The PDK used here is IHP SG13G2 with a modified .lib file: the timing, capacitance and power values were changed, while the .lef, .gds and wire RC files are unchanged. All results below are for the modified .lib, and differ from what the original PDK gives.

[config.mk]
export PLATFORM = ihp-sg13g2
export DESIGN_NAME = sine_tone_gen
export DESIGN_NICKNAME = d
export VERILOG_FILES = /design/src/rtl/sine_tone_gen.sv
export SDC_FILE = /design/constraint.sdc
export NUM_CORES = 1
export LEC_CHECK = 0
export BUFFER_PORTS_ARGS = -buffer_cell sg13g2_buf_2
export CELL_PAD_IN_SITES_DETAIL_PLACEMENT = 1
export CELL_PAD_IN_SITES_GLOBAL_PLACEMENT = 2
export CORE_MARGIN = 20
export CORE_UTILIZATION = 41
export CTS_CLUSTER_SIZE = 7
export DETAILED_ROUTE_END_ITERATION = 12
export GPL_TIMING_DRIVEN = 0
export LIB_FILES = /design/modified/sg13g2_stdcell_typ_1p20V_25C.lib
export MAX_ROUTING_LAYER = Metal4
export PLACE_DENSITY = 0.95
export SLEW_MARGIN = 20
export SYNTH_ARGS = -nofsm -noshare
export SYNTH_HDL_FRONTEND = slang
export SYNTH_SLANG_ARGS = --single-unit
[constraint.sdc]
create_clock -name clk -period 3.3 [get_ports clk]
set_clock_uncertainty 0.1 [all_clocks]
set_input_delay 0.495 -clock clk [delete_from_list [all_inputs] [get_ports clk]]
set_output_delay 0.495 -clock clk [all_outputs]
set_load 0.02 [all_outputs]
[src/rtl/sine_tone_gen.sv]
// Phase-accumulator sine tone generator: tick-driven DDS with a 2-stage
// table lookup / attenuation pipeline producing unsigned samples.
module sine_tone_gen #(
  parameter int PHASE_W = 16,
  parameter int ADDR_W  = 5,
  parameter int DATA_W  = 4
) (
  input  logic               clk,
  input  logic               reset,
  input  logic               enable,
  input  logic               sample_tick,
  input  logic               phase_clr,
  input  logic [PHASE_W-1:0] freq_word,
  input  logic [1:0]         vol,
  output logic [DATA_W-1:0]  sample,
  output logic               sample_valid,
  output logic               wrap
);

  localparam int DEPTH = 1 << ADDR_W;
  localparam int MID   = 1 << (DATA_W - 1);
  localparam int AMP   = MID - 1;
  localparam real TWO_PI = 6.283185307179586;
  localparam logic [DATA_W-1:0]    MID_U = DATA_W'(MID);
  localparam logic signed [DATA_W:0] MID_S = (DATA_W + 1)'(MID);

  // Round-half-up of MID + AMP*sin(2*pi*k/DEPTH), evaluated at elaboration.
  function automatic logic [DATA_W-1:0] rom_entry(input int k);
    real val;
    val = real'(MID) + real'(AMP) * $sin(TWO_PI * real'(k) / real'(DEPTH)) + 0.5;
    return DATA_W'($rtoi($floor(val)));
  endfunction

  logic [DATA_W-1:0] sine_rom [DEPTH];

  for (genvar k = 0; k < DEPTH; k++) begin : g_rom
    assign sine_rom[k] = rom_entry(k);
  end

  logic [PHASE_W-1:0] acc_q;
  logic [PHASE_W-1:0] acc_d;
  logic               carry_d;
  logic               tick_ok;
  logic               v1_q;
  logic               v2_q;
  logic [DATA_W-1:0]  rom_q;

  logic signed [DATA_W:0] diff;
  logic signed [DATA_W:0] shifted;
  logic signed [DATA_W:0] total;
  logic [DATA_W-1:0]      sample_d;

  always_comb begin
    tick_ok          = sample_tick & enable & ~phase_clr;
    {carry_d, acc_d} = {1'b0, acc_q} + {1'b0, freq_word};
  end

  // Attenuate around the midline; the result always stays inside the sample range.
  always_comb begin
    diff     = $signed({1'b0, rom_q}) - MID_S;
    shifted  = diff >>> vol;
    total    = shifted + MID_S;
    sample_d = total[DATA_W-1:0];
  end

  always_ff @(posedge clk or posedge reset) begin
    if (reset) begin
      acc_q        <= '0;
      wrap         <= 1'b0;
      v1_q         <= 1'b0;
      v2_q         <= 1'b0;
      rom_q        <= MID_U;
      sample       <= MID_U;
      sample_valid <= 1'b0;
    end else begin
      wrap         <= 1'b0;
      v1_q         <= tick_ok;
      v2_q         <= v1_q;
      sample_valid <= v2_q;
      if (phase_clr) begin
        acc_q <= '0;
      end else if (tick_ok) begin
        acc_q <= acc_d;
        wrap  <= carry_d;
      end
      if (v1_q) begin
        rom_q <= sine_rom[acc_q[PHASE_W-1 -: ADDR_W]];
      end
      if (v2_q) begin
        sample <= sample_d;
      end
    end
  end

endmodule

[ihp-sg13g2_excerpts/config.mk]
# Some lines of ihp-sg13g2/config.mk
# A value set with ?= is a default, which the design's own settings replace.
export DONT_USE_CELLS += \
sg13g2_lgcp_1 \
sg13g2_sighold \
sg13g2_slgcp_1 \
sg13g2_dfrbp_2
export IO_PLACER_V ?= Metal2
export IO_PLACER_H ?= Metal3
export CORE_MARGIN ?= 17.5
export PLACE_DENSITY ?= 0.65
export MIN_ROUTING_LAYER    ?= Metal2
export MAX_ROUTING_LAYER    ?= Metal5
[ihp-sg13g2_excerpts/tech.lef]
# Some lines of ihp-sg13g2/lef/sg13g2_tech.lef
LAYER Metal2
  TYPE ROUTING ;
  DIRECTION VERTICAL ;
  PITCH 0.48 ;
  WIDTH 0.20 ;
END Metal2
LAYER Metal3
  TYPE ROUTING ;
  DIRECTION HORIZONTAL ;
  PITCH 0.42 ;
  WIDTH 0.20 ;
END Metal3
LAYER Metal4
  TYPE ROUTING ;
  DIRECTION VERTICAL ;
  PITCH 0.48 ;
  WIDTH 0.20 ;
END Metal4
LAYER Metal5
  TYPE ROUTING ;
  DIRECTION HORIZONTAL ;
  PITCH 0.42 ;
  WIDTH 0.20 ;
END Metal5
# Some lines of ihp-sg13g2/lef/sg13g2_stdcell.lef
SITE CoreSite
  CLASS CORE ;
  SIZE 0.48 BY 3.78 ;
END CoreSite
[ihp-sg13g2_excerpts/setRC.tcl]
# Some lines of ihp-sg13g2/setRC.tcl
# kohm/um and pF/um, for estimates until the routed wires are extracted.
set_layer_rc -layer Metal2 -resistance 2.53519E-03 -capacitance 1.69121E-04
set_layer_rc -layer Metal3 -resistance 1.54329E-03 -capacitance 1.82832E-04
set_layer_rc -layer Metal4 -resistance 6.31424E-04 -capacitance 1.66454E-04
set_layer_rc -layer Metal5 -resistance 6.84051E-04 -capacitance 8.57431E-05
set_wire_rc -signal -resistance 2.07259E-03 -capacitance 1.73072E-04
set_wire_rc -clock -resistance 2.48603E-03 -capacitance 1.44812E-04
[ihp-sg13g2_excerpts/modified/cells.lib]
/* modified .lib (not the original values) */
/* Excerpt of the modified library that the flow read. Cells: for some kinds of gate, the type with
   the most total area after synthesis of run 1. Some cells of the worst setup path after layout of
   run 1 are included. Delay tables are given for some arcs of that path, cut to the rows and
   columns near its slews and loads. The other tables are samples, cut to their first index points.
   Everything else is left out. */
/* /design/modified/sg13g2_stdcell_typ_1p20V_25C.lib (modified) */
library (sg13g2_stdcell_typ_1p20V_25C) {
  delay_model : table_lookup;
  capacitive_load_unit (1,pf);
  leakage_power_unit : "1pW";
  time_unit : "1ns";
  voltage_unit : "1V";
  nom_voltage : 1.2;
  power_lut_template (POWER_7x7ds1) {
    variable_1 : input_transition_time;
    variable_2 : total_output_net_capacitance;
  }
  lu_table_template (TIMING_DELAY_7x7ds1) {
    variable_1 : input_net_transition;
    variable_2 : total_output_net_capacitance;
  }
  power_lut_template (passive_POWER_7x1ds1) {
    variable_1 : input_transition_time;
  }
  cell (sg13g2_a21oi_2) {
    area : 14.5152;
    pin (Y) {
      direction : "output";
      function : "!((A1*A2)+B1)";
      timing () {
        related_pin : "A2";
        timing_sense : negative_unate;
        timing_type : combinational;
        cell_rise (TIMING_DELAY_7x7ds1) {
          index_1 ("0.0186, 0.0966");
          index_2 ("0.001, 0.0468");
          values ( \
            "0.0382466, 0.139292", \
            "0.0589114, 0.164142" \
          );
        }
      }
    }
    pin (A1) {
      direction : "input";
      capacitance : 0.008022;
    }
    pin (A2) {
      direction : "input";
      capacitance : 0.00839079;
    }
    pin (B1) {
      direction : "input";
      capacitance : 0.00778335;
    }
  }
  cell (sg13g2_a221oi_1) {
    area : 14.5152;
    cell_leakage_power : 246.255;
    pin (Y) {
      direction : "output";
      function : "!((A1*A2)+(B1*B2)+C1)";
    }
    pin (A1) {
      direction : "input";
      capacitance : 0.00409384;
    }
    pin (A2) {
      direction : "input";
      capacitance : 0.00414341;
    }
    pin (B1) {
      direction : "input";
      capacitance : 0.00403585;
    }
    pin (B2) {
      direction : "input";
      capacitance : 0.00416841;
    }
    pin (C1) {
      direction : "input";
      capacitance : 0.00394114;
    }
  }
  cell (sg13g2_and2_1) {
    area : 9.072;
    cell_leakage_power : 194.03;
    pin (X) {
      direction : "output";
      function : "(A*B)";
      timing () {
        related_pin : "A";
        timing_sense : positive_unate;
        timing_type : combinational;
        cell_rise (TIMING_DELAY_7x7ds1) {
          index_1 ("0.0186, 0.0966");
          index_2 ("0.001, 0.0234, 0.039");
          values ( \
            "0.0364636, 0.0742951, 0.0983318", \
            "0.054168, 0.0925348, 0.11653" \
          );
        }
      }
    }
    pin (A) {
      direction : "input";
      capacitance : 0.00254256;
    }
    pin (B) {
      direction : "input";
      capacitance : 0.00253612;
    }
  }
  cell (sg13g2_buf_1) {
    area : 7.2576;
    cell_leakage_power : 165.475;
    pin (X) {
      direction : "output";
      function : "A";
    }
    pin (A) {
      direction : "input";
      capacitance : 0.00287451;
    }
  }
  cell (sg13g2_buf_2) {
    area : 9.072;
    pin (X) {
      direction : "output";
      function : "A";
      timing () {
        related_pin : "A";
        timing_sense : positive_unate;
        timing_type : combinational;
        cell_rise (TIMING_DELAY_7x7ds1) {
          index_1 ("0.0186, 0.0966, 0.174");
          index_2 ("0.001, 0.0468, 0.078");
          values ( \
            "0.0319589, 0.0719351, 0.0968812", \
            "0.0532998, 0.0938921, 0.118811", \
            "0.0671078, 0.108545, 0.133501" \
          );
        }
      }
    }
    pin (A) {
      direction : "input";
      capacitance : 0.00332646;
    }
  }
  cell (sg13g2_dfrbpq_1) {
    area : 48.9888;
    cell_leakage_power : 1021.03;
    pin (Q) {
      direction : "output";
      function : "IQ";
      timing () {
        related_pin : "CLK";
        timing_sense : non_unate;
        timing_type : rising_edge;
        cell_rise (TIMING_DELAY_7x7ds1) {
          index_1 ("0.0186, 0.0966");
          index_2 ("0.001, 0.0234");
          values ( \
            "0.0875347, 0.124071", \
            "0.108574, 0.145433" \
          );
        }
      }
    }
    pin (CLK) {
      direction : "input";
      capacitance : 0.00371137;
      internal_power () {
        rise_power (passive_POWER_7x1ds1) {
          index_1 ("0.0186, 0.0966");
          values ( \
            "0.0130352, 0.0125794" \
          );
        }
      }
    }
    pin (D) {
      direction : "input";
      capacitance : 0.00190229;
    }
    pin (RESET_B) {
      direction : "input";
      capacitance : 0.00681612;
    }
    ff (IQ,IQN) {
      clear : "RESET_B'";
      clocked_on : "CLK";
      next_state : "D";
    }
  }
  cell (sg13g2_inv_1) {
    area : 5.4432;
    cell_leakage_power : 177.669;
    pin (Y) {
      direction : "output";
      function : "!(A)";
      timing () {
        related_pin : "A";
        timing_sense : negative_unate;
        timing_type : combinational;
        cell_rise (TIMING_DELAY_7x7ds1) {
          index_1 ("0.0186, 0.0966, 0.174");
          index_2 ("0.001, 0.0234");
          values ( \
            "0.0115162, 0.0475423", \
            "0.0223067, 0.0713322", \
            "0.0276972, 0.0901768" \
          );
        }
      }
    }
    pin (A) {
      direction : "input";
      capacitance : 0.00312552;
    }
  }
  cell (sg13g2_mux2_1) {
    area : 18.144;
    cell_leakage_power : 706.993;
    pin (X) {
      direction : "output";
      function : "(!S*A0)+(S*A1)";
      timing () {
        related_pin : "A0";
        timing_sense : positive_unate;
        timing_type : combinational;
        cell_rise (TIMING_DELAY_7x7ds1) {
          index_1 ("0.0186, 0.0966, 0.174");
          index_2 ("0.001, 0.0234, 0.039");
          values ( \
            "0.0466575, 0.0883638, 0.114579", \
            "0.0676308, 0.109534, 0.135806", \
            "0.081903, 0.124333, 0.15069" \
          );
        }
      }
      internal_power () {
        related_pin : "S";
        rise_power (POWER_7x7ds1) {
          index_1 ("0.0186, 0.0966, 0.174");
          index_2 ("0.001, 0.0234");
          values ( \
            "0.00880447, 0.00917365", \
            "0.00871587, 0.00906633", \
            "0.0086856, 0.00896739" \
          );
        }
      }
    }
    pin (A0) {
      direction : "input";
      capacitance : 0.00328105;
    }
    pin (A1) {
      direction : "input";
      capacitance : 0.00340384;
    }
    pin (S) {
      direction : "input";
      capacitance : 0.00595937;
    }
  }
  cell (sg13g2_nand2_1) {
    area : 7.2576;
    cell_leakage_power : 232.362;
    pin (Y) {
      direction : "output";
      function : "!(A*B)";
      timing () {
        related_pin : "A";
        timing_sense : negative_unate;
        timing_type : combinational;
        cell_rise (TIMING_DELAY_7x7ds1) {
          index_1 ("0.0186, 0.0966");
          index_2 ("0.001, 0.0234");
          values ( \
            "0.0115862, 0.0442988", \
            "0.0222899, 0.0660516" \
          );
        }
      }
    }
    pin (A) {
      direction : "input";
      capacitance : 0.00349198;
    }
    pin (B) {
      direction : "input";
      capacitance : 0.00360353;
    }
  }
  cell (sg13g2_nor2_1) {
    area : 7.2576;
    cell_leakage_power : 131.848;
    pin (Y) {
      direction : "output";
      function : "!(A+B)";
      internal_power () {
        related_pin : "B";
        rise_power (POWER_7x7ds1) {
          index_1 ("0.0186, 0.0966, 0.174");
          index_2 ("0.001, 0.0234");
          values ( \
            "0.00268379, 0.00318576", \
            "0.00258356, 0.00288144", \
            "0.0027687, 0.00285486" \
          );
        }
      }
    }
    pin (A) {
      direction : "input";
      capacitance : 0.00422655;
    }
    pin (B) {
      direction : "input";
      capacitance : 0.00405749;
    }
  }
  cell (sg13g2_nor4_2) {
    area : 21.7728;
    pin (Y) {
      direction : "output";
      function : "!(A+B+C+D)";
      timing () {
        related_pin : "B";
        timing_sense : negative_unate;
        timing_type : combinational;
        cell_rise (TIMING_DELAY_7x7ds1) {
          index_1 ("0.0186, 0.0966, 0.174");
          index_2 ("0.001, 0.0468");
          values ( \
            "0.0585211, 0.209665", \
            "0.0724746, 0.224349", \
            "0.0815562, 0.236028" \
          );
        }
      }
    }
    pin (A) {
      direction : "input";
      capacitance : 0.00800484;
    }
    pin (B) {
      direction : "input";
      capacitance : 0.00794685;
    }
    pin (C) {
      direction : "input";
      capacitance : 0.00788416;
    }
    pin (D) {
      direction : "input";
      capacitance : 0.00769222;
    }
  }
  cell (sg13g2_o21ai_1) {
    area : 9.072;
    cell_leakage_power : 292.538;
    pin (Y) {
      direction : "output";
      function : "!((A1+A2)*B1)";
      timing () {
        related_pin : "A1";
        timing_sense : negative_unate;
        timing_type : combinational;
        cell_rise (TIMING_DELAY_7x7ds1) {
          index_1 ("0.0186, 0.0966, 0.174");
          index_2 ("0.001, 0.0234");
          values ( \
            "0.043447, 0.145358", \
            "0.0619764, 0.166421", \
            "0.0740246, 0.184447" \
          );
        }
      }
    }
    pin (A1) {
      direction : "input";
      capacitance : 0.00333783;
    }
    pin (A2) {
      direction : "input";
      capacitance : 0.00330719;
    }
    pin (B1) {
      direction : "input";
      capacitance : 0.00317753;
    }
  }
  cell (sg13g2_or2_1) {
    area : 9.072;
    cell_leakage_power : 156.257;
    pin (X) {
      direction : "output";
      function : "(A+B)";
    }
    pin (A) {
      direction : "input";
      capacitance : 0.00286375;
    }
    pin (B) {
      direction : "input";
      capacitance : 0.00266466;
    }
  }
  cell (sg13g2_or4_1) {
    area : 14.5152;
    pin (X) {
      direction : "output";
      function : "(A+B+C+D)";
      timing () {
        related_pin : "C";
        timing_sense : positive_unate;
        timing_type : combinational;
        cell_fall (TIMING_DELAY_7x7ds1) {
          index_1 ("0.0186, 0.0966, 0.174");
          index_2 ("0.001, 0.0234");
          values ( \
            "0.108055, 0.16437", \
            "0.124712, 0.181443", \
            "0.1386, 0.195886" \
          );
        }
      }
    }
    pin (A) {
      direction : "input";
      capacitance : 0.00300191;
    }
    pin (B) {
      direction : "input";
      capacitance : 0.00289669;
    }
    pin (C) {
      direction : "input";
      capacitance : 0.00285869;
    }
    pin (D) {
      direction : "input";
      capacitance : 0.00276346;
    }
  }
  cell (sg13g2_xnor2_1) {
    area : 14.5152;
    cell_leakage_power : 543.4;
    pin (Y) {
      direction : "output";
      function : "!(A^B)";
      timing () {
        related_pin : "A";
        timing_sense : non_unate;
        timing_type : combinational;
        cell_rise (TIMING_DELAY_7x7ds1) {
          index_1 ("0.0186, 0.0966, 0.174");
          index_2 ("0.001, 0.0234, 0.039");
          values ( \
            "0.0478686, 0.164045, 0.243185", \
            "0.0721053, 0.192353, 0.271814", \
            "0.0871615, 0.216803, 0.29695" \
          );
        }
      }
    }
    pin (A) {
      direction : "input";
      capacitance : 0.00781429;
    }
    pin (B) {
      direction : "input";
      capacitance : 0.00707275;
    }
  }
}
The following results are with the modified .lib, not the original.
-- Yosys cells after proc, flatten, opt, wreduce, memory -nomap -nowiden
Memory sizes are Yosys's and may differ from the RTL's. A register that Yosys moved wholly into a read port is not among the register bits.
Index checks and enable logic that the tools add are counted.
Widths: inputs -> output; s select.
- flip-flop bits (word level): 24
- memory bits (read-only): 128
- bits of input ports: 23
- output and inout port bits: 6
- word-level logic and storage cells: 20
- memories: 1
- memory list (name ; depth ; bits a word ; read ports ; clocked after memory_dff ; write ports ; RTL line ; RTL):
    (name not given) ; 32 ; 4 ; 1 ; 1 ; 0 ; 87 ; rom_q <= sine_rom[acc_q[PHASE_W-1 -: ADDR_W]];
- add/subtract/negate cells: 3
- shift operators: 1
- mux-type cells: 4
- bitwise gates (word level): 4
- reductions and logical operators: 1
- operators by type and width (kind ; count):
    $mux 16 ; 2
    $add 16x16->17 ; 1
    $not 5->6 ; 1
    $sshr 5x2->4 ; 1
    $sub 4x4->5 const B ; 1
    $add 4x4->4 const B ; 1
    $and 1x1->1 ; 2
    $mux 1 ; 2
    $reduce_bool 2->1 ; 1
    $not 1->1 ; 1

-- Longest topological paths before layout
Gate-level depths: netlist of run 1.
- word-level depth: 4
- mapped depth: 9

-- Least setup slack after synthesis of run 1
Ideal clock, no wire load.
- path type: input port to flip-flop
- start point: input freq_word[1]
- end point: register acc_q[14]
- library setup time: 0.067 ns
- arrival time: 1.402 ns
- data required time: 3.133 ns
- setup slack: 1.731 ns
- stages: 9
- cell sequence: a22oi_1 > or2_1 > a221oi_1 > nor4_1 > nor4_2 > a21oi_1 > or4_1 > a21o_1 > a21oi_2
- longest elaborated chain between the ends: 3
- RTL lines (element ; RTL line ; RTL):
    start, declared ; 13 ; input logic [PHASE_W-1:0] freq_word,
    $add 16x16->17 ; 55 ; {carry_d, acc_d} = {1'b0, acc_q} + {1'b0, freq_word};
    $mux 16 ; 82 ; end else if (tick_ok) begin
    $mux 16 ; 80 ; if (phase_clr) begin
    end signal, assigned ; 68 ; acc_q <= '0;
    end signal, assigned ; 81 ; acc_q <= '0;
    end signal, assigned ; 83 ; acc_q <= acc_d;
    end, declared ; 40 ; logic [PHASE_W-1:0] acc_q;
No other way between the ends. The select of a mux whose other input is x is not followed.
A chain may end at the register's enable or synchronous reset.

-- Worst setup path in the final report of run 1
Same ends and word-level chain as after synthesis.

-- Cells and area after synthesis of run 1, for the excerpt's cell types
- instances and area (cell type ; count ; area of all instances (µm²)):
    dfrbpq_1 ; 28 ; 1371.7
    mux2_1 ; 12 ; 217.7
    nor2_1 ; 30 ; 217.7
    o21ai_1 ; 24 ; 217.7
    xnor2_1 ; 14 ; 203.2
    a221oi_1 ; 8 ; 116.1
    nand2_1 ; 12 ; 87.1
    and2_1 ; 9 ; 81.6
    buf_1 ; 8 ; 58.1
    inv_1 ; 8 ; 43.5
    or2_1 ; 4 ; 36.3
    a21oi_2 ; 2 ; 29.0
    or4_1 ; 2 ; 29.0
    nor4_2 ; 1 ; 21.8
    other types (17) ; 72 ; 792.7
    all cells ; 234 ; 3523.4

-- Slew, load and delay along the final worst setup path of run 1
With extracted wires. A load is pins plus wire; the timer also models wire resistance, so a delay can differ from the table's value at that load.
- path type: input port to flip-flop
- arrival at the input port: 0.4950 ns
- arcs (cell type ; arc ; edge in and out ; wire delay to the input (ns) ; input slew (ns) ; fanout ; output load (pF) ; cell delay (ns)):
    buf_2 ; A -> X ; rise -> rise ; 0.0000 ; 0.0001 ; 3 ; 0.0183 ; 0.0418
    a22oi_1 ; A2 -> Y ; rise -> fall ; 0.0001 ; 0.0266 ; 3 ; 0.0120 ; 0.0737
    or2_1 ; B -> X ; fall -> fall ; 0.0001 ; 0.0702 ; 4 ; 0.0207 ; 0.1068
    a221oi_1 ; B1 -> Y ; fall -> rise ; 0.0004 ; 0.0528 ; 5 ; 0.0282 ; 0.2635
    nor4_1 ; B -> Y ; rise -> fall ; 0.0006 ; 0.3027 ; 1 ; 0.0086 ; 0.0781
    nor4_2 ; B -> Y ; fall -> rise ; 0.0000 ; 0.0519 ; 5 ; 0.0341 ; 0.1737
    a21oi_1 ; B1 -> Y ; rise -> fall ; 0.0002 ; 0.1827 ; 3 ; 0.0171 ; 0.0967
    or4_1 ; C -> X ; fall -> fall ; 0.0003 ; 0.0845 ; 2 ; 0.0111 ; 0.1476
    a21o_1 ; A2 -> X ; fall -> fall ; 0.0001 ; 0.0433 ; 1 ; 0.0092 ; 0.1005
    a21oi_2 ; A2 -> Y ; fall -> rise ; 0.0001 ; 0.0335 ; 1 ; 0.0024 ; 0.0454
- arrival time: 1.6249 ns
- data required time: 3.2475 ns
- setup slack: 1.6226 ns

The following results are with the modified .lib, not the original.
==> flow_summary.yaml, run 1 <==
outcome:
  status: "finished clean"
placed_design:
  hpwl_um: 5320
  io_buffer_count: 27
  gp_congestion: 0.601
setup_path:
  path_max_fanout: 5
  crit_family: "compound AO/OA/AOI/OAI gates"
  cp_data_required_time_ps: 3250
  end_kind: "flip-flop"
  crit_start: "freq_word[1]"
  r2r_start: "acc_q[1]$_DFFE_PP0P_"
  setup.worst_path.class: "primary input to flip-flop"
  worst_path_max_delay_cell: "a221oi_1"
  cp.arrival_ps: 1620
  crit_chain: "buf_2, a22oi_1, or2_1, a221oi_1, nor4_1, nor4_2, a21oi_1, or4_1, a21o_1, a21oi_2"
  startpoint_type: "primary input"
  crit_buf_inv: 1
  critPathMaxStageDelay_ps: 260
drt:
  wire_per_inst_um: 24.6
  top_layer_used: "Metal4"
  drc: 0
  wl_um: 6850
  via_per_inst: 6.24
  num_vias: 1736
  antenna_left: 0
  metal3_length_um: 3060
  dr.pass1.iters: 5
  metal2Wirelength_um: 3760
  wl_metal4_um: 32
  drt_iter0_drc: 54
floorplan:
  fp.dieArea_um2: 17600
  fp.dieW_um: 133
  die_h_um: 133
  core-area_um2: 8010
  fp-row-count: 23
  pin_count: 29
  tapCellCount: 0
  initial_utilization_pct: 44.0
timing:
  fmax_ghz: 0.596
  worst_pin_slew_ps: 303
  slew_violations: 0
  period_share_pct: 50.8
  rsz0062_at_grt: "false"
  max_slew_margin_pct: 87.9
  fin_setup_tns_ps: 0
  hold_viol: 0
  drv_fanout: 0
  period_minus_slack_ps: 1680
  holdWs_ps: 58.3
  setup_viol: 0
logic_synthesis:
  yosys_warnings: 1
  synth-xor-area-share_pct: 8.24
  synth_compound_area_share_pct: 17.9
  ys_types: 31
  ys_seq_area_share_pct: 38.9
  syn_nets: 257
  synth_comb_area_leader: "simple AND/OR/NAND/NOR gates"
  syn_inst: 234
  netlist_area_um2: 3520
  synthSimpleGateAreaFrac_pct: 24.4
  muxShareOfSynthArea_pct: 7.26
  syn_avg_cell_area_um2: 15.1
  ys_ff_latch: 28
finish:
  antennaDiodeCount: 0
  drive_gt1_share_pct: 14.0
  syn_to_final_growth_pct: 11.5
  nets: 303
power:
  peakVddDrop_uv: 927
  leakage_nw: 527
  power_density_nw_per_um2: 239
clocking:
  cts.repair.resized: 0
  cts_buffers: 5
  htreeDepth: 2
  clk_path_buf_depth: 2
  insertion_delay_ps: 120
  cts_tree: "done"
  clkSinkCount: 28
  cts.reportedPaths.clkPinSlew_ps: 30
  post-cts-setup-buffer-count: 0
  cts_root_buffer: "buf_4"
  cts_hold_buf: 0
global_routing:
  grt_max_degree: 9
  grt_usage_pct: 7.70
  grt_pass1_wl_um: 11000
  first_global_vias: 1849
  gr-total-overflow: 0
  antenna_found_initial: 0
min_path:
  hp-start: "v1_q$_DFF_PP0_"
  hold_path.class: "flip-flop to flip-flop"
job:
  cap_violations: 0
-- synth_stat cells, drive strengths merged --
master / instances / area share (%)
nor2: 30 / 6.2
dfrbpq: 28 / 39
o21ai: 24 / 6.2
xnor2: 14 / 5.8
a21oi: 13 / 3.7
nand2: 13 / 2.8
mux2: 12 / 6.2
a21o: 9 / 3.2
and2: 9 / 2.3
buf: 9 / 2.1
a221oi: 8 / 3.3
inv: 8 / 1.2
nor3: 8 / 2.1
nand2b: 7 / 1.8
nor2b: 7 / 1.8
nor4: 6 / 2.2
or2: 6 / 1.6
xor2: 6 / 2.5
a22oi: 5 / 1.5
nand3: 4 / 1.0
or3: 2 / 0.72
or4: 2 / 0.82
and3: 1 / 0.36
mux4: 1 / 1.1
nand3b: 1 / 0.36
nand4: 1 / 0.31
-- report_power, final --
part | internal (W) | switching, W
Sequential | 0.000596 | 0.0000200
Clock | 0.0000677 | 0.0000906
Combinational | 0.0000797 | 0.0000836
-- state kept, by name (all words and copies together) (netlist names) --
name          count
acc_q            16
rom_q             4
sample            4
sample_valid      1
v1_q              1
v2_q              1
wrap              1
-- cell families after synthesis --
logic type	after synthesis
XOR/XNOR	20
buffers and inverters	17
AND/OR/NAND/NOR	97
flip-flops	28
AO/OA/AOI/OAI	59
multiplexers	13
-- placed cells by master (no fill, tap or decap), types with 7 or more instances in the layout --
| cell | instances |
|---|---|
| nor2_1 | 30 |
| o21ai_1 | 24 |
| buf_2 | 27 |
| nand2b_1 | 7 |
| nor3_1 | 8 |
| nor2b_1 | 7 |
| and2_1 | 9 |
| nand2_1 | 12 |
| inv_1 | 8 |
| a21oi_1 | 11 |
| mux2_1 | 12 |
| a21o_1 | 9 |
| xnor2_1 | 14 |
| dfrbpq_1 | 28 |
| buf_1 | 20 |
| a221oi_1 | 8 |
-- final timing paths --
check                                   endpoint  slack (ps)  cells after the start
setup / recovery           acc_q[14]$_DFFE_PP0P_        1620                     10
hold / removal                    v2_q$_DFF_PP0_          60                      0
setup reg to reg           acc_q[14]$_DFFE_PP0P_        1920                      9
hold reg to reg                   v2_q$_DFF_PP0_          60                      0
max in group asynchronous  sample[0]$_DFFE_PP0P_        2360                      4
min in group asynchronous   acc_q[1]$_DFFE_PP0P_         520                      3
-- stage by stage --
step           setup WS [ps]  cell area, um2  cells  power [W]  util [%]
2_1_floorplan           1730            3520    234   0.000732         -
3_3_place_gp            1530            3770    261   0.000776      47.0
3_5_place_dp            1490            3860    273   0.000785      48.1
4_1_cts                 1620            3930    278   0.000942      49.0
5_1_grt                 1540            3930    278   0.000970      49.0
6_report                1620            3930    278   0.000938      49.0
-- worst reg2reg max path, stage delays in order (launching register included) --
cell	delay (ps)
dfrbpq_1	120
a22oi_1	80
or2_1	110
a221oi_1	260
nor4_1	80
nor4_2	170
a21oi_1	100
or4_1	150
a21o_1	100
a21oi_2	50
-- layout make-up --
type | count | area [um2]
buffer | 9 | 72.6
sequential | 28 | 1370
timing repair buffer | 39 | 332
clock buffer | 5 | 72.6
multi-input combinational | 189 | 2040
fill | 584 | 4080
inverter | 8 | 43.5
-- routing by layer --
layer   vias up  global-route usage, %
Metal4        0                      0
Metal3        7                   8.71
Metal1      941                      -
Metal5        -                      -
Metal2      788                   14.1
(Power assumes the default switching activity.)
==> inputs of run 2 (changes only) <==
--- a/config.mk
+++ b/config.mk
@@ -9,13 +9,13 @@
 export CELL_PAD_IN_SITES_DETAIL_PLACEMENT = 1
 export CELL_PAD_IN_SITES_GLOBAL_PLACEMENT = 2
 export CORE_MARGIN = 20
-export CORE_UTILIZATION = 41
+export CORE_UTILIZATION = 38
 export CTS_CLUSTER_SIZE = 7
 export DETAILED_ROUTE_END_ITERATION = 12
 export GPL_TIMING_DRIVEN = 0
 export LIB_FILES = /design/modified/sg13g2_stdcell_typ_1p20V_25C.lib
 export MAX_ROUTING_LAYER = Metal4
-export PLACE_DENSITY = 0.95
+export PLACE_DENSITY = 0.93
 export SLEW_MARGIN = 20
 export SYNTH_ARGS = -nofsm -noshare
 export SYNTH_HDL_FRONTEND = slang
==> constraint.sdc (replaced) <==
create_clock -name clk -period 1.76 [get_ports clk]
set_clock_uncertainty 0.1 [all_clocks]
set_input_delay 0.264 -clock clk [delete_from_list [all_inputs] [get_ports clk]]
set_output_delay 0.264 -clock clk [all_outputs]
set_load 0.02 [all_outputs]
The following results are with the modified .lib, not the original.
==> flow_summary.yaml, run 2 (same netlist as run 1, synthesis figures left out) <==
timing:
  hold_viol: 0
  period_minus_slack_ps: 1450
  setup_viol: 0
  rsz0062_at_grt: "false"
  worst_pin_slew_ps: 289
  fin_setup_tns_ps: 0
  max_slew_margin_pct: 88.5
  fmax_ghz: 0.691
  slew_violations: 0
  drv_fanout: 0
  finalWorstSetupSlack_ps: 313
  period_share_pct: 82.2
floorplan:
  initial_utilization_pct: 40.5
  die_h_um: 136
  tapCellCount: 0
  fp-row-count: 24
  fp.dieArea_um2: 18600
  fp.dieW_um: 136
  pin_count: 29
  core-area_um2: 8710
finish:
  antennaDiodeCount: 0
  syn_to_final_growth_pct: 11.7
  mostFrequentLayoutCell: "nor2_1"
  regMostFlops: "acc_q"
  nets: 304
  drive_gt1_share_pct: 14.0
  top_regs: "acc_q x16, rom_q x4, sample x4"
  largest_register_ffs: 16
  final_cell_mix: "nor2_1, dfrbpq_1, buf_2"
  fin_area_um2: 3940
  final_core_util_pct: 45.2
  nFillCells: 633
job:
  cap_violations: 0
drt:
  wl_um: 6880
  antenna_left: 0
  num_vias: 1708
  metal2Wirelength_um: 3890
  wire_per_inst_um: 24.6
  drc: 0
  via_per_inst: 6.12
  metal3_length_um: 2950
  drt_iter0_drc: 90
  wl_metal4_um: 35
  dr.pass1.iters: 4
placed_design:
  placed_cell_area_um2: 3860
  gp_congestion: 0.590
  io_buffer_count: 27
  hpwl_um: 5550
  preCtsSetupSlack_ps: 205
power:
  leakage_nw: 627
  power.total_w: 0.00175
  power_density_nw_per_um2: 445
  peakVddDrop_uv: 2680
setup_path:
  worst_path_max_delay_cell: "a221oi_1"
  setup.worst_path.class: "primary input to flip-flop"
  cp_data_required_time_ps: 1710
  end_kind: "flip-flop"
  crit_start: "freq_word[1]"
  crit_family: "compound AO/OA/AOI/OAI gates"
  crit_buf_inv: 1
  crit_chain: "buf_2, a22oi_1, or2_1, a221oi_1, nor4_1, nor4_2, a21oi_1, or4_1, a21o_1, a21oi_2"
  critPathMaxStageDelay_ps: 250
  cp.arrival_ps: 1400
  r2r_start: "acc_q[1]$_DFFE_PP0P_"
  path_max_fanout: 5
  startpoint_type: "primary input"
clocking:
  cts_hold_buf: 0
  clkSinkCount: 28
  cts.reportedPaths.clkPinSlew_ps: 30
  post-cts-setup-buffer-count: 0
  insertion_delay_ps: 110
  cts_root_buffer: "buf_4"
  cts_tree: "done"
  htreeDepth: 2
  clk_path_buf_depth: 2
  cts_buffers: 5
  cts.repair.resized: 0
global_routing:
  first_global_vias: 1886
  grt_pass1_wl_um: 11500
  grt_max_degree: 9
  grt_usage_pct: 7.61
  gr-total-overflow: 0
  antenna_found_initial: 0
min_path:
  hold_path.class: "flip-flop to flip-flop"
  hp-start: "v2_q$_DFF_PP0_"
outcome:
  status: "finished clean"
run 2: cell count changes in the layout (fill, tap and decap cells not counted):
| cell | previous run | this run |
|---|---|---|
| buf_1 | 20 | 21 |
run 2: per-layer routing:
| layer | GRT usage (%) | share of wire, % |
|---|---|---|
| Metal2 | 14.4 | 57 |
| Metal3 | 8.24 | 43 |
| Metal4 | 0 | 0.51 |
| Metal5 | - | 0 |
run 2: final timing paths:
check                                         endpoint  slack [ps]  cells after the start
max in group asynchronous               v2_q$_DFF_PP0_        1010                      5
worst min register to register  sample_valid$_DFF_PP0_          50                      0
worst min-delay path            sample_valid$_DFF_PP0_          50                      0
worst max register to register   acc_q[14]$_DFFE_PP0P_         380                      9
min in group asynchronous         rom_q[2]$_DFFE_PP0P_         290                      3
worst max-delay path             acc_q[14]$_DFFE_PP0P_         310                     10
run 2: power breakdown:
part | total, W | internal (W) | switching, W
Sequential | 0.00116 | 0.00112 | 0.0000384
Combinational | 0.000308 | 0.000150 | 0.000158
Clock | 0.000286 | 0.000127 | 0.000159
Total | 0.00175 | 0.00139 | 0.000356
run 2: final cells by class:
type | instances | area, um2 | area share, %
multi-input cells | 189 | 2040 | 51.7
clock buffers | 5 | 72.6 | 1.84
plain buffers | 9 | 72.6 | 1.84
flip-flops and latches | 28 | 1370 | 34.9
repair buffers | 40 | 339 | 8.62
inverters | 8 | 43.5 | 1.11
run 2: stage by stage:
stage | cells | hold WS [ps]
floorplan | 234 | 41.5
finish | 279 | 54.2
detailed placement | 274 | 51.1
global placement | 261 | 48.2
global route | 279 | 59.4
CTS | 279 | 55.0
run 2: worst reg2reg max path: cells and delay by family, from the launching register on:
family / cells / stage delay [ps]
flops: 1 / 120
compound gates: 5 / 580
simple gates: 4 / 520
==> inputs of run 3 (changes only) <==
--- a/config.mk
+++ b/config.mk
@@ -9,13 +9,13 @@
 export CELL_PAD_IN_SITES_DETAIL_PLACEMENT = 1
 export CELL_PAD_IN_SITES_GLOBAL_PLACEMENT = 2
 export CORE_MARGIN = 20
-export CORE_UTILIZATION = 38
+export CORE_UTILIZATION = 34
 export CTS_CLUSTER_SIZE = 7
 export DETAILED_ROUTE_END_ITERATION = 12
 export GPL_TIMING_DRIVEN = 0
 export LIB_FILES = /design/modified/sg13g2_stdcell_typ_1p20V_25C.lib
 export MAX_ROUTING_LAYER = Metal4
-export PLACE_DENSITY = 0.93
+export PLACE_DENSITY = 0.88
 export SLEW_MARGIN = 20
 export SYNTH_ARGS = -nofsm -noshare
 export SYNTH_HDL_FRONTEND = slang
==> constraint.sdc (replaced) <==
create_clock -name clk -period 1.2 [get_ports clk]
set_clock_uncertainty 0.1 [all_clocks]
set_input_delay 0.18 -clock clk [delete_from_list [all_inputs] [get_ports clk]]
set_output_delay 0.18 -clock clk [all_outputs]
set_load 0.02 [all_outputs]
The following results are with the modified .lib, not the original.
==> flow_summary.yaml, run 3 (same netlist as run 1, synthesis figures left out) <==
setup_path:
  cp.arrival_ps: 1100
  setup.worst_path.class: "primary input to flip-flop"
  end_kind: "flip-flop"
  cp_data_required_time_ps: 1150
  path_max_fanout: 4
  startpoint_type: "primary input"
timing:
  worst_pin_slew_ps: 186
  setup_viol: 0
  drv_fanout: 0
  period_share_pct: 96.1
  max_slew_margin_pct: 92.6
  rsz0062_at_grt: "true"
  fmax_ghz: 0.868
  slew_violations: 0
  period_minus_slack_ps: 1150
  finalWorstSetupSlack_ps: 47.3
  hold_viol: 0
job:
  cap_violations: 0
finish:
  syn_to_final_growth_pct: 17.5
  final_cell_mix: "buf_2, buf_1, nor2_1"
  antennaDiodeCount: 0
  largest_register_ffs: 16
  mostFrequentLayoutCell: "buf_2"
  nets: 321
  drive_gt1_share_pct: 18.9
  regMostFlops: "acc_q"
  final_core_util_pct: 41.6
  top_regs: "acc_q x16, rom_q x4, sample x4"
floorplan:
  die_h_um: 142
  fp.dieArea_um2: 20100
  fp.dieW_um: 142
  pin_count: 29
  fp-row-count: 26
  tapCellCount: 0
  core-area_um2: 9950
  initial_utilization_pct: 35.4
power:
  leakage_nw: 774
  power_density_nw_per_um2: 632
  peakVddDrop_uv: 5180
drt:
  wl_um: 7360
  antenna_left: 0
  num_vias: 1827
  drc: 0
  wire_per_inst_um: 24.9
  drt_iter0_drc: 73
  dr.pass1.iters: 4
  via_per_inst: 6.17
min_path:
  hold_path.class: "flip-flop to flip-flop"
clocking:
  cts_root_buffer: "buf_4"
  insertion_delay_ps: 120
  htreeDepth: 2
  cts.reportedPaths.clkPinSlew_ps: 30
  cts_buffers: 5
  clk_path_buf_depth: 2
  clkSinkCount: 28
  cts_tree: "done"
placed_design:
  preCtsSetupSlack_ps: -288
  hpwl_um: 5610
  gp_congestion: 0.595
  io_buffer_count: 27
global_routing:
  antenna_found_initial: 0
  grt_max_degree: 9
  first_global_vias: 1904
  grt_pass1_wl_um: 11400
  grt_usage_pct: 6.97
  gr-total-overflow: 0
outcome:
  status: "finished clean"
run 3: changes by cell type in the layout (fill, tap and decap cells not counted):
cell | before | now
dfrbpq_1 | 28 | 26
nor3_2 | 0 | 2
a21oi_1 | 11 | 8
nor4_2 | 1 | 4
a21oi_2 | 2 | 5
buf_1 | 21 | 31
nor4_1 | 5 | 2
nor3_1 | 8 | 6
buf_2 | 27 | 34
dfrbpq_2 | 0 | 2
run 3: per-stage QoR:
step	std cells	TNS, ps	hold WS (ps)	area (um2)	total power, W
2_1_floorplan	234	-108	41.5	3520	0.00201
3_3_place_gp	261	-1800	47.5	3770	0.00213
3_5_place_dp	274	-2310	50.1	3860	0.00216
4_1_cts	286	0	54.4	4000	0.00260
5_1_grt	296	-112	60.7	4140	0.00270
6_report	296	0	53.6	4140	0.00262
run 3: what timing repair did:
action,4_1_cts,5_1_grt
gates resized for setup,0,11
setup endpoints to repair,10,9
hold buffers,0,0
gates cloned,0,0
pin swaps,4,15
setup buffers,7,10
run 3: final cells by class:
cell class / count / area [um2]
repair buffers: 57 / 475
flip-flops and latches: 28 / 1380
clock buffers: 5 / 72.6
inverters: 8 / 43.5
multi-input cells: 189 / 2100
fillers: 721 / 5820
plain buffers: 9 / 72.6
run 3: critical path: stages:
cell and delay (ps):
buf_2 40, a22oi_1 80, or2_1 110, a221oi_1 110, buf_2 70, nor4_2 20
nor4_2 90, buf_2 60, o21ai_1 60, xor2_1 110, or3_1 120, a21oi_2 50
run 3: final timing paths:
| check | cells past startpoint | slack (ps) | start | to |
|---|---|---|---|---|
| max | 12 | 50 | freq_word[1] | acc_q[13]$_DFFE_PP0P_ |
| min reg2reg | 0 | 50 | v2_q$_DFF_PP0_ | sample_valid$_DFF_PP0_ |
| max in group asynchronous | 5 | 510 | reset | sample[1]$_DFFE_PP0P_ |
| min | 0 | 50 | v2_q$_DFF_PP0_ | sample_valid$_DFF_PP0_ |
| max reg2reg | 11 | 50 | acc_q[1]$_DFFE_PP0P_ | acc_q[13]$_DFFE_PP0P_ |
| min in group asynchronous | 3 | 190 | reset | acc_q[4]$_DFFE_PP0P_ |
run 3: layer usage:
metal / wire length (um) / part of all wire, % / track usage, % / vias up
Metal4: 167 / 2.3 / 0 / 0
Metal2: 4010 / 54 / 12.9 / 824
Metal1: - / - / - / 976
Metal5: 0 / 0 / - / -
Metal3: 3190 / 43 / 7.79 / 27
run 3: power by group:
part           switching, W  internal (W)  total [W]
sequential        0.0000543       0.00164    0.00169
clock              0.000245      0.000186   0.000432
combinational      0.000250      0.000240   0.000490
total              0.000549       0.00207    0.00262
